--- config.mk ---
export PLATFORM = asap7
export DESIGN_NAME = display_scan_sequencer
export DESIGN_NICKNAME = d
export VERILOG_FILES = /design/src/rtl/display_scan_sequencer_pkg.sv /design/src/rtl/display_scan_sequencer_decoder3to8.sv /design/src/rtl/display_scan_sequencer.sv
export SDC_FILE = /design/constraint.sdc
export NUM_CORES = 1
export LEC_CHECK = 0
export CORE_MARGIN = 1.5
export CORE_UTILIZATION = 45
export CORNER = TC
export CTS_BUF_LIST = BUFx8_ASAP7_75t_R
export DETAILED_ROUTE_END_ITERATION = 8
export DONT_BUFFER_PORTS = 1
export PLACE_DENSITY = 0.63
export SYNTH_ARGS = -nofsm -noshare
export SYNTH_HDL_FRONTEND = slang
export SYNTH_SLANG_ARGS = --single-unit
--- constraint.sdc ---
# times in ps, capacitances in fF
create_clock -name clk_i -period 740 [get_ports clk_i]
set_clock_uncertainty 5 [all_clocks]
set_input_delay 185 -clock clk_i [delete_from_list [all_inputs] [get_ports clk_i]]
set_output_delay 185 -clock clk_i [all_outputs]
set_load 1 [all_outputs]
--- src/rtl/display_scan_sequencer_pkg.sv ---
// rtl/display_scan_sequencer_pkg.sv - shared types, constants and digit search for the scan sequencer
package display_scan_sequencer_pkg;

    localparam int NUM_DIGITS = 8;
    localparam int IDX_W      = 3;

    typedef enum logic [1:0] {
        ST_IDLE  = 2'd0,
        ST_DRIVE = 2'd1,
        ST_BLANK = 2'd2
    } scan_state_e;

    // Nearest set bit of mask strictly after cur, wrapping 7->0; cur=7 yields the lowest set bit.
    function automatic logic [IDX_W-1:0] next_enabled_idx(
        input logic [IDX_W-1:0]      cur,
        input logic [NUM_DIGITS-1:0] mask
    );
        logic [IDX_W-1:0]        sh;
        logic [2*NUM_DIGITS-1:0] dbl;
        logic [NUM_DIGITS-1:0]   rot;
        logic [IDX_W-1:0]        res;
        logic                    found;
        sh    = cur + IDX_W'(1);
        dbl   = {mask, mask} >> sh;
        rot   = dbl[NUM_DIGITS-1:0];
        res   = '0;
        found = 1'b0;
        for (int j = 0; j < NUM_DIGITS; j++) begin
            if (!found && rot[j]) begin
                res   = sh + IDX_W'(j);
                found = 1'b1;
            end
        end
        return res;
    endfunction

endpackage

--- src/rtl/display_scan_sequencer_decoder3to8.sv ---
// rtl/display_scan_sequencer_decoder3to8.sv - 3-bit index to 8-bit one-hot decoder
module decoder3to8 (
    input  logic [2:0] idx_i,
    output logic [7:0] onehot_o
);

    assign onehot_o = 8'b0000_0001 << idx_i;

endmodule

--- src/rtl/display_scan_sequencer.sv ---
// rtl/display_scan_sequencer.sv - time-multiplexed 8-digit scan with dwell, blanking and pattern store
module display_scan_sequencer
    import display_scan_sequencer_pkg::*;
#(
    parameter int DWELL_CYCLES = 4,
    parameter int BLANK_CYCLES = 1
) (
    input  logic       clk_i,
    input  logic       rst_i,
    input  logic       en_i,
    input  logic [7:0] mask_i,
    input  logic       wr_en_i,
    input  logic [2:0] wr_addr_i,
    input  logic [7:0] wr_data_i,
    output logic [2:0] sel_idx_o,
    output logic       sel_valid_o,
    output logic [7:0] digit_sel_o,
    output logic [7:0] seg_o,
    output logic       frame_done_o
);

    localparam int CNT_MAX = (DWELL_CYCLES > BLANK_CYCLES) ? DWELL_CYCLES : BLANK_CYCLES;
    localparam int CNT_W   = $clog2(CNT_MAX + 1);
    localparam logic [CNT_W-1:0] DWELL_LAST = CNT_W'(DWELL_CYCLES - 1);
    localparam logic [CNT_W-1:0] BLANK_LAST = CNT_W'((BLANK_CYCLES > 0) ? BLANK_CYCLES - 1 : 0);

    scan_state_e           state_q;
    logic [IDX_W-1:0]      idx_q;
    logic [CNT_W-1:0]      cnt_q;
    logic                  frame_done_q;
    logic [7:0]            pat_q [NUM_DIGITS];

    logic [IDX_W-1:0]      adv_idx;
    logic                  adv_wrap;
    logic                  advance;
    logic                  sel_valid;
    logic [NUM_DIGITS-1:0] dec_onehot;

    assign adv_idx  = next_enabled_idx(idx_q, mask_i);
    assign adv_wrap = (adv_idx <= idx_q);

    // With no blanking the last dwell cycle hands straight over to the next digit.
    assign advance = ((state_q == ST_DRIVE) && (cnt_q == DWELL_LAST) && (BLANK_CYCLES == 0))
                  || ((state_q == ST_BLANK) && (cnt_q == BLANK_LAST));

    always_ff @(posedge clk_i) begin
        if (rst_i) begin
            state_q      <= ST_IDLE;
            idx_q        <= '0;
            cnt_q        <= '0;
            frame_done_q <= 1'b0;
        end else begin
            frame_done_q <= 1'b0;
            if (!en_i) begin
                state_q <= ST_IDLE;
                cnt_q   <= '0;
            end else if (advance) begin
                cnt_q <= '0;
                if (mask_i == '0) begin
                    state_q <= ST_IDLE;
                end else begin
                    state_q      <= ST_DRIVE;
                    idx_q        <= adv_idx;
                    frame_done_q <= adv_wrap;
                end
            end else begin
                unique case (state_q)
                    ST_IDLE: begin
                        if (mask_i != '0) begin
                            state_q <= ST_DRIVE;
                            idx_q   <= next_enabled_idx(IDX_W'(NUM_DIGITS - 1), mask_i);
                            cnt_q   <= '0;
                        end
                    end
                    ST_DRIVE: begin
                        if (cnt_q == DWELL_LAST) begin
                            state_q <= ST_BLANK;
                            cnt_q   <= '0;
                        end else begin
                            cnt_q <= cnt_q + CNT_W'(1);
                        end
                    end
                    ST_BLANK: begin
                        cnt_q <= cnt_q + CNT_W'(1);
                    end
                    default: begin
                        state_q <= ST_IDLE;
                        cnt_q   <= '0;
                    end
                endcase
            end
        end
    end

    always_ff @(posedge clk_i) begin
        if (rst_i) begin
            for (int i = 0; i < NUM_DIGITS; i++) begin
                pat_q[i] <= '0;
            end
        end else if (wr_en_i) begin
            pat_q[wr_addr_i] <= wr_data_i;
        end
    end

    decoder3to8 u_decoder (
        .idx_i    (idx_q),
        .onehot_o (dec_onehot)
    );

    assign sel_valid    = (state_q == ST_DRIVE);
    assign sel_valid_o  = sel_valid;
    assign sel_idx_o    = idx_q;
    assign seg_o        = sel_valid ? pat_q[idx_q] : 8'h00;
    assign digit_sel_o  = dec_onehot & {NUM_DIGITS{sel_valid}};
    assign frame_done_o = frame_done_q;

endmodule

==> results of run 1 <==
[flip-flops by register name, summed over array words and instances, names as in the netlist, named ones only]
| name | cells |
|---|---|
| pat_q | 64 |
| cnt_q | 3 |
| sel_idx_o | 3 |
| state_q | 2 |
| frame_done_o | 1 |
[worst max-delay path, cell delays in order (launching register included)]
cell and delay [ps]:
DFFHQNx2 143, BUFx3 66, NAND2x1 12, OA211x2 38, OR3x1 31, AND3x1 23
[per-stage QoR]
step	util (%)	setup slack [ps]
CTS	47.0	172
detailed placement	45.5	207
finish	47.0	169
global placement	45.5	209
global route	47.0	158
floorplan	-	219
[cell type report]
cell class                      instances  area, um2  share of cell area [%]
Clock buffer                           10       1.75                    2.49
Multi-Input combinational cell        392       39.5                    56.3
Inverter                               84       3.72                    5.29
Tap cell                               90       2.62                    3.74
Sequential cell                        76       22.2                    31.6
Timing Repair Buffer                    1     0.0875                   0.125
Clock inverter                          6      0.379                   0.540
[cell usage after synthesis (8+ instances only)]
| library cell | instances | share of area, % |
|---|---|---|
| NOR2x1 | 8 | 1.0 |
| OA211x2 | 54 | 9.2 |
| NAND2x1 | 43 | 5.5 |
| AND3x1 | 26 | 3.3 |
| INVx1 | 82 | 5.2 |
| OA21x2 | 47 | 7.0 |
| DFFHQNx1 | 76 | 32 |
| OAI21x1 | 39 | 6.6 |
| OR2x2 | 13 | 1.7 |
| AO21x1 | 41 | 5.2 |
| AND2x2 | 11 | 1.4 |
| BUFx2 | 34 | 3.6 |
| OR3x1 | 66 | 8.4 |
[report_power, final]
part	switching (mW)	total [mW]	internal [mW]
combinational	0.0211	0.0447	0.0235
clock	0.0435	0.0918	0.0483
sequential	0.00585	0.133	0.127
total	0.0705	0.269	0.199
[logic make-up after synthesis]
logic type / Yosys count / synth area share (%)
compound gates: 198 / 31.5
xor+xnor: 5 / 1.17
flops: 76 / 32.3
buf+inv: 124 / 9.98
simple gates: 189 / 25.0
[metal layers]
layer  wire, um  share of wire, %  GRT usage (%)  vias up
M4          177                12           3.34       43
M2          557                39           16.9     2731
M1            -                 -              -     2009
M6            0                 0              0        2
M3          636                45           13.8      302
M5           49               3.4           2.41        2
M7            1             0.070          0.123        -
[final timing paths]
path,endpoint,start,depth (start not counted)
setup reg to reg,register,sel_idx_o[0],9
hold / removal,pat_q[5][4],pat_q[5][4],2
hold reg to reg,pat_q[5][4],pat_q[5][4],2
setup / recovery,seg_o[6],register,5
==> implementation parameters, run 1 <==
Parameter                              Value

Timing
  Final worst hold slack    61.8 ps
  Min cycle time layout    571 ps
  Final worst-path cycle share    77.1%
  Number of setup violations in the final report    0
  Setup tns final    0 ps
  Hold violation count in the final report    0
  Worst slew margin relative to its limit    33.0%
  Upper clock frequency limit    1750 MHz
  Setup repair after global routing missed its margin    no
  Final Max Tran Viols    0
  Worst Tran Pin Value    215 ps

Clocking
  CTS root buf    BUFx8
  Number of clock buffers inserted by TritonCTS    9
  Number of buffers inserted for hold repair after clock tree synthesis    0
  Clock tree from TritonCTS    done
  Clock latency of the later-clocked register in the worst-skew pair    53 ps
  Post-CTS setup-driven buffer insertion count    0
  Buffer depth of the longest clock path    2
  Number of instances resized during post-cts repair    0
  Clock input transition at the sequential cells of the worst setup and hold paths    16 ps
  H-tree depth    3
  Clock tree sinks    76

Die
  Starting density of the core    45.8%
  Die outline height    15.3 um
  Ports placed on the boundary    44
  Die X-Extent    15.3 um
  Core area    150 um2
  Die footprint    235 um2
  Cell row count    45

Placement
  HPWL Detailed    949 um
  Final weighted congestion in routability-driven placement    0.551
  Cell count after placement    643
  Count of input and output buffers    0
  Placed standard-cell area    68.1 um2

Worst setup path
  Kind of critical path    reg -> out
  Endpoint class of the critical path    output port
  Type of element launching the critical path    register
  Maximum net fanout on the critical path    47
  Worst EP required    550 ps
  Register-to-register setup slack    206 ps
  Arrival time at the worst endpoint    381 ps

Route
  Routed Wire Length    1420 um
  Count of unresolved DRC violations after routing    0
  Total via count in the routed design    5089
  Antenna-violating nets left    0
  Vias per cell    7.72
  Starting DRC count in detailed routing    218
  Wire length per cell    2.16 um
  First-pass iteration count of the detailed router    4

Synthesis
  Sequential cell area fraction in the yosys report    32.3%
  Post-Synthesis Cell Area    68.5 um2
  Dominant synthesized flop cell    DFFHQNx1
  Number of warning messages in the yosys log    1
  Number of instances in the synthesized netlist    592
  Post-synthesis net count    615
  Syn_area_per_cell    0.116 um2
  Asr flop ratio synth    0%
  Cell variety after synth    34
  Number of register bits inferred by synthesis    76

Layout
  Most frequent cells in the layout    84 x INVx1, 75 x DFFHQNx1, 66 x OR3x1, 54 x OA211x2, 47 x OA21x2
  Post-route insts no fill    659
  Post-layout nets    587
  Proportion of layout cells with a drive suffix above 1    27.1%
  Most frequent standard cell in the layout excluding fill and tap cells    INVx1
  N_diodes    0
  Number of inserted filler cells in the final layout    753
  Area growth syn-to-layout    2.53%
  Cell area after layout    70.3 um2

Global routing
  Via count of the first global-routing pass    4450
  Largest net degree at the start of global routing    70
  Global-route total usage across every layer    7.46%
  Global-route wire length before repair    2230 um
  Global route overflow    0

Power and ir drop
  Leakage power summed over all cells    66.0 nW
  Peak VDD IR    1030 uV
  Ratio of total power to cell area    3840 nW/um2
  Final total power    0.269 mW

Flow run
  Maximum capacitance violations    0

Min path
  Hold Path Class    reg -> reg

Status
  Outcome    complete, no violations
No activity file was read; power rests on OpenSTA's default activity.
==> inputs of run 2 (changes only) <==
--- a/config.mk
+++ b/config.mk
@@ -11,7 +11,7 @@
 export CTS_BUF_LIST = BUFx8_ASAP7_75t_R
 export DETAILED_ROUTE_END_ITERATION = 8
 export DONT_BUFFER_PORTS = 1
-export PLACE_DENSITY = 0.63
+export PLACE_DENSITY = 0.65
 export SYNTH_ARGS = -nofsm -noshare
 export SYNTH_HDL_FRONTEND = slang
 export SYNTH_SLANG_ARGS = --single-unit
==> constraint.sdc (replaced) <==
# times in ps, capacitances in fF
create_clock -name clk_i -period 490 [get_ports clk_i]
set_clock_uncertainty 5 [all_clocks]
set_input_delay 122.5 -clock clk_i [delete_from_list [all_inputs] [get_ports clk_i]]
set_output_delay 122.5 -clock clk_i [all_outputs]
set_load 1 [all_outputs]
==> implementation parameters, run 2 (synthesis gave the netlist of run 1 again) <==
Parameter                              Value

Status
  Outcome    complete, no violations

Worst setup path
  Library cell contributing the largest single delay on the critical path    XNOR2x2
  Maximum net fanout on the critical path    16
  Critical register-to-register path startpoint    sel_idx_o[1]
  Type of element launching the critical path    register
  Endpoint class of the critical path    register
  Worst EP required    524 ps
  Worst setup path startpoint    sel_idx_o[1]
  Kind of critical path    reg -> reg
  CP cell instances    BUFx3 > NOR2x1 > XNOR2x2 > OR5x1 > AO222x2 > OR4x1 > OA21x2 > AO21x1 > AO32x1 > AOI21x1
  Worst reg2reg path depth    10
  Register-to-register setup slack    36 ps
  Delay of the slowest cell on the worst path    59 ps
  Arrival time at the worst endpoint    489 ps

Layout
  Proportion of layout cells with a drive suffix above 1    28.1%
  Area growth syn-to-layout    3.47%
  Most frequent standard cell in the layout excluding fill and tap cells    INVx1
  N_diodes    0
  Post-route insts no fill    666
  Post-layout nets    594
  Max reg flops    64
  Register with the most flip-flops    pat_q
  Number of inserted filler cells in the final layout    813
  Most frequent cells in the layout    83 x INVx1, 75 x DFFHQNx1, 66 x OR3x1, 54 x OA211x2, 47 x OA21x2

Route
  Starting DRC count in detailed routing    165
  Sum of routed wire segments on M2    574 um
  Wire length per cell    2.18 um
  Vias per cell    7.76
  Antenna-violating nets left    0
  M4 WL    140 um
  Count of unresolved DRC violations after routing    0
  Wire length on M3    694 um
  Routed Wire Length    1460 um
  Total via count in the routed design    5169
  First-pass iteration count of the detailed router    4

Timing
  Final Max Tran Viols    0
  Setup tns final    0 ps
  Upper clock frequency limit    2200 MHz
  Hold violation count in the final report    0
  Min cycle time layout    454 ps
  Worst slew margin relative to its limit    45.3%
  Final worst-path cycle share    92.7%
  Number of setup violations in the final report    0
  Setup repair after global routing missed its margin    no
  Worst Tran Pin Value    175 ps

Die
  Die X-Extent    15.3 um
  Starting density of the core    45.8%
  Die footprint    235 um2
  Core area    150 um2
  Die outline height    15.3 um
  Ports placed on the boundary    44
  Cell row count    45

Placement
  HPWL Detailed    997 um
  Count of input and output buffers    0
  Cell count after placement    650
  Final weighted congestion in routability-driven placement    0.542

Clocking
  H-tree depth    3
  Clock latency of the later-clocked register in the worst-skew pair    54 ps
  Number of buffers inserted for hold repair after clock tree synthesis    0
  Buffer depth of the longest clock path    2
  Number of clock buffers inserted by TritonCTS    9
  Clock input transition at the sequential cells of the worst setup and hold paths    17 ps
  Post-CTS setup-driven buffer insertion count    0
  Clock tree sinks    76
  CTS root buf    BUFx8
  Clock tree from TritonCTS    done
  Number of instances resized during post-cts repair    0

Power and ir drop
  Leakage power summed over all cells    67.3 nW
  Peak VDD IR    1740 uV
  Ratio of total power to cell area    5740 nW/um2

Min path
  Hold Path Class    reg -> reg

Flow run
  Maximum capacitance violations    0

Global routing
  Global-route total usage across every layer    7.52%
  Global-route wire length before repair    2280 um
  Via count of the first global-routing pass    4592
  Largest net degree at the start of global routing    70
  Global route overflow    0
==> run 2: layout make-up <==
cell class	count	area, um2	share of cell area, %
sequential	76	22.2	31.3
inverter	84	3.72	5.24
timing repair buffer	8	0.758	1.07
clock inverter	7	0.525	0.740
clock buffer	9	1.57	2.22
multi-input combinational	392	39.5	55.7
tap	90	2.62	3.70
==> run 2: report_power, final <==
group / leakage [nW] / internal, mW / switching (mW)
sequential: 16.8 / 0.192 / 0.00460
clock: 2.71 / 0.0680 / 0.0700
combinational: 47.7 / 0.0361 / 0.0367
total: 67.3 / 0.296 / 0.111
==> run 2: metrics by stage <==
step / hold slack, ps / util (%) / area, um2 / power (mW) / setup slack [ps]
4_1_cts: 62.4 / 47.4 / 70.9 / 0.408 / 39.4
2_1_floorplan: 60.9 / - / 68.5 / 0.272 / 31.3
3_5_place_dp: 62.2 / 46.0 / 68.8 / 0.275 / 18.9
3_3_place_gp: 61.7 / 46.0 / 68.8 / 0.274 / 22.4
5_1_grt: 63.5 / 47.4 / 70.9 / 0.418 / 26.3
6_report: 62.0 / 47.4 / 70.9 / 0.407 / 35.8
==> run 2: per-layer routing <==
metal  share of wire (%)  track usage (%)
M7                     0                0
M6                     0                0
M5                   3.2             1.92
M4                   9.6             2.54
M3                    48             14.7
M2                    39             17.4
==> run 2: worst max-delay path: cells and delay by family (launching register included) <==
kind | cells | cell delay [ps]
AOI/OAI and AO/OA | 5 | 150
and+or+nand+nor | 3 | 137
xor gates and xnor gates | 1 | 59
DFF | 1 | 49
buffers and inverters | 1 | 35
==> run 2: how the worst min path moves through the flow <==
stage                            from  slack, ps           to  cells after the start
after global placement    pat_q[5][5]         62  pat_q[5][5]                      2
after CTS                 pat_q[5][0]         62  pat_q[5][0]                      2
after detailed placement  pat_q[5][5]         62  pat_q[5][5]                      2
after global routing      pat_q[5][0]         63  pat_q[5][0]                      2
after floorplan           pat_q[5][6]         61  pat_q[5][6]                      2
final                     pat_q[5][0]         62  pat_q[5][0]                      2
==> inputs of run 3 (changes only) <==
--- a/config.mk
+++ b/config.mk
@@ -9,8 +9,10 @@
 export CORE_UTILIZATION = 45
 export CORNER = TC
 export CTS_BUF_LIST = BUFx8_ASAP7_75t_R
+export CTS_CLUSTER_DIAMETER = 25
 export DETAILED_ROUTE_END_ITERATION = 8
 export DONT_BUFFER_PORTS = 1
+export MAX_ROUTING_LAYER = M5
 export PLACE_DENSITY = 0.65
 export SYNTH_ARGS = -nofsm -noshare
 export SYNTH_HDL_FRONTEND = slang
==> constraint.sdc (replaced) <==
# times in ps, capacitances in fF
create_clock -name clk_i -period 490 [get_ports clk_i]
set_clock_uncertainty 5 [all_clocks]
set_input_delay 0 -clock clk_i [delete_from_list [all_inputs] [get_ports clk_i]]
set_output_delay 0 -clock clk_i [all_outputs]
set_load 1 [all_outputs]
==> implementation parameters, run 3 (synthesis gave the netlist of run 1 again) <==
Parameter                              Value

Status
  Outcome    complete, no violations

Worst setup path
  CP cell instances    BUFx6f > INVx2 > OA211x2 > OR5x1 > AO222x2 > OR4x1 > OA21x2 > AO21x1 > AO32x1 > BUFx2 > AOI21x1 > BUFx2
  Endpoint class of the critical path    register
  Arrival time at the worst endpoint    515 ps
  Kind of critical path    reg -> reg
  Kind of cell with the highest combined delay on the critical path    compound AO/OA/AOI/OAI gates
  Delay of the slowest cell on the worst path    59 ps
  Worst EP required    528 ps
  Most common cell on crit path    BUFx2
  Type of element launching the critical path    register
  Maximum net fanout on the critical path    19
  Library cell contributing the largest single delay on the critical path    OR5x1
  Buffers and inverters on the worst path    4

Placement
  HPWL Detailed    998 um
  Final weighted congestion in routability-driven placement    0.604
  Count of input and output buffers    0

Route
  Routed Wire Length    1480 um
  Sum of routed wire segments on M2    594 um
  Vias per cell    7.49
  Wire length on M3    719 um
  Starting DRC count in detailed routing    135
  Wire length per cell    2.07 um
  Antenna-violating nets left    0
  M4 WL    126 um
  Highest routing layer actually used    M5
  Count of unresolved DRC violations after routing    0
  First-pass iteration count of the detailed router    4
  Total via count in the routed design    5347

Clocking
  Clock latency of the later-clocked register in the worst-skew pair    54 ps
  H-tree depth    3
  Buffer depth of the longest clock path    2
  Clock input transition at the sequential cells of the worst setup and hold paths    17 ps
  Clock tree sinks    76
  Post-CTS setup-driven buffer insertion count    0
  Number of buffers inserted for hold repair after clock tree synthesis    49
  CTS root buf    BUFx8
  Number of clock buffers inserted by TritonCTS    9
  Clock tree from TritonCTS    done

Timing
  Upper clock frequency limit    2100 MHz
  Final Max Tran Viols    0
  Setup repair after global routing missed its margin    no
  Worst Tran Pin Value    192 ps
  Final worst-path cycle share    97.3%
  Hold violation count in the final report    0
  Worst slew margin relative to its limit    39.9%
  Setup tns final    0 ps
  Min cycle time layout    477 ps
  Number of setup violations in the final report    0
  Final worst hold slack    4.72 ps

Layout
  Register with the most flip-flops    pat_q
  Max reg flops    64
  Util after Layout    50.0%
  N_diodes    0
  Proportion of layout cells with a drive suffix above 1    33.8%
  Post-layout nets    642
  Most frequent cells in the layout    82 x INVx1, 75 x DFFHQNx1, 66 x OR3x1, 54 x OA211x2, 48 x BUFx2
  Most frequent standard cell in the layout excluding fill and tap cells    INVx1
  Area growth syn-to-layout    9.06%

Die
  Cell row count    45
  Die outline height    15.3 um
  Die footprint    235 um2
  Starting density of the core    45.8%
  Die X-Extent    15.3 um
  Ports placed on the boundary    44
  Core area    150 um2

Global routing
  Via count of the first global-routing pass    4837
  Global-route wire length before repair    2380 um
  Global route overflow    0
  Largest net degree at the start of global routing    68
  Global-route total usage across every layer    10.1%

Power and ir drop
  Ratio of total power to cell area    5790 nW/um2
  Peak VDD IR    2210 uV
  Leakage power summed over all cells    71.7 nW

Flow run
  Maximum capacitance violations    0

Min path
  Hold Path Class    in -> reg
==> run 3: worst paths after layout <==
check                                   from     endpoint  slack, ps  cells past startpoint
worst max-delay path            sel_idx_o[1]     register         13                     12
worst min-delay path            wr_addr_i[1]  pat_q[3][0]          5                      2
worst max register to register  sel_idx_o[1]     register         13                     12
worst min register to register   pat_q[5][3]  pat_q[5][3]         62                      2
==> run 3: power by group <==
group	switching, mW	internal (mW)	leakage, nW
Sequential	0.00478	0.192	16.8
Combinational	0.0433	0.0411	51.7
Clock	0.0710	0.0808	3.11
Total	0.119	0.314	71.7
==> run 3: stage by stage <==
step,std cells,worst slack [ps],power (mW),instance area (um2)
floorplan,592,52.6,0.272,68.5
global placement,649,47.0,0.275,68.7
detailed placement,649,45.7,0.275,68.7
CTS,714,17.5,0.434,74.7
global route,714,1.24,0.444,74.7
finish,714,13.4,0.433,74.7
==> run 3: cell type report <==
| type | instances | area (um2) |
|---|---|---|
| clock buffers | 11 | 1.92 |
| fillers | 781 | 74.9 |
| flip-flops and latches | 76 | 22.2 |
| clock inverters | 5 | 0.423 |
| inverters | 84 | 3.72 |
| well taps | 90 | 2.62 |
| repair buffers | 56 | 4.34 |
| multi-input cells | 392 | 39.5 |
==> run 3: per-layer routing <==
layer  GRT usage, %  up-vias
M1                -     2119
M2             18.2     2884
M3             15.7      297
M4             1.88       47
M5             1.94        0
M6                -        0
M7                -        -
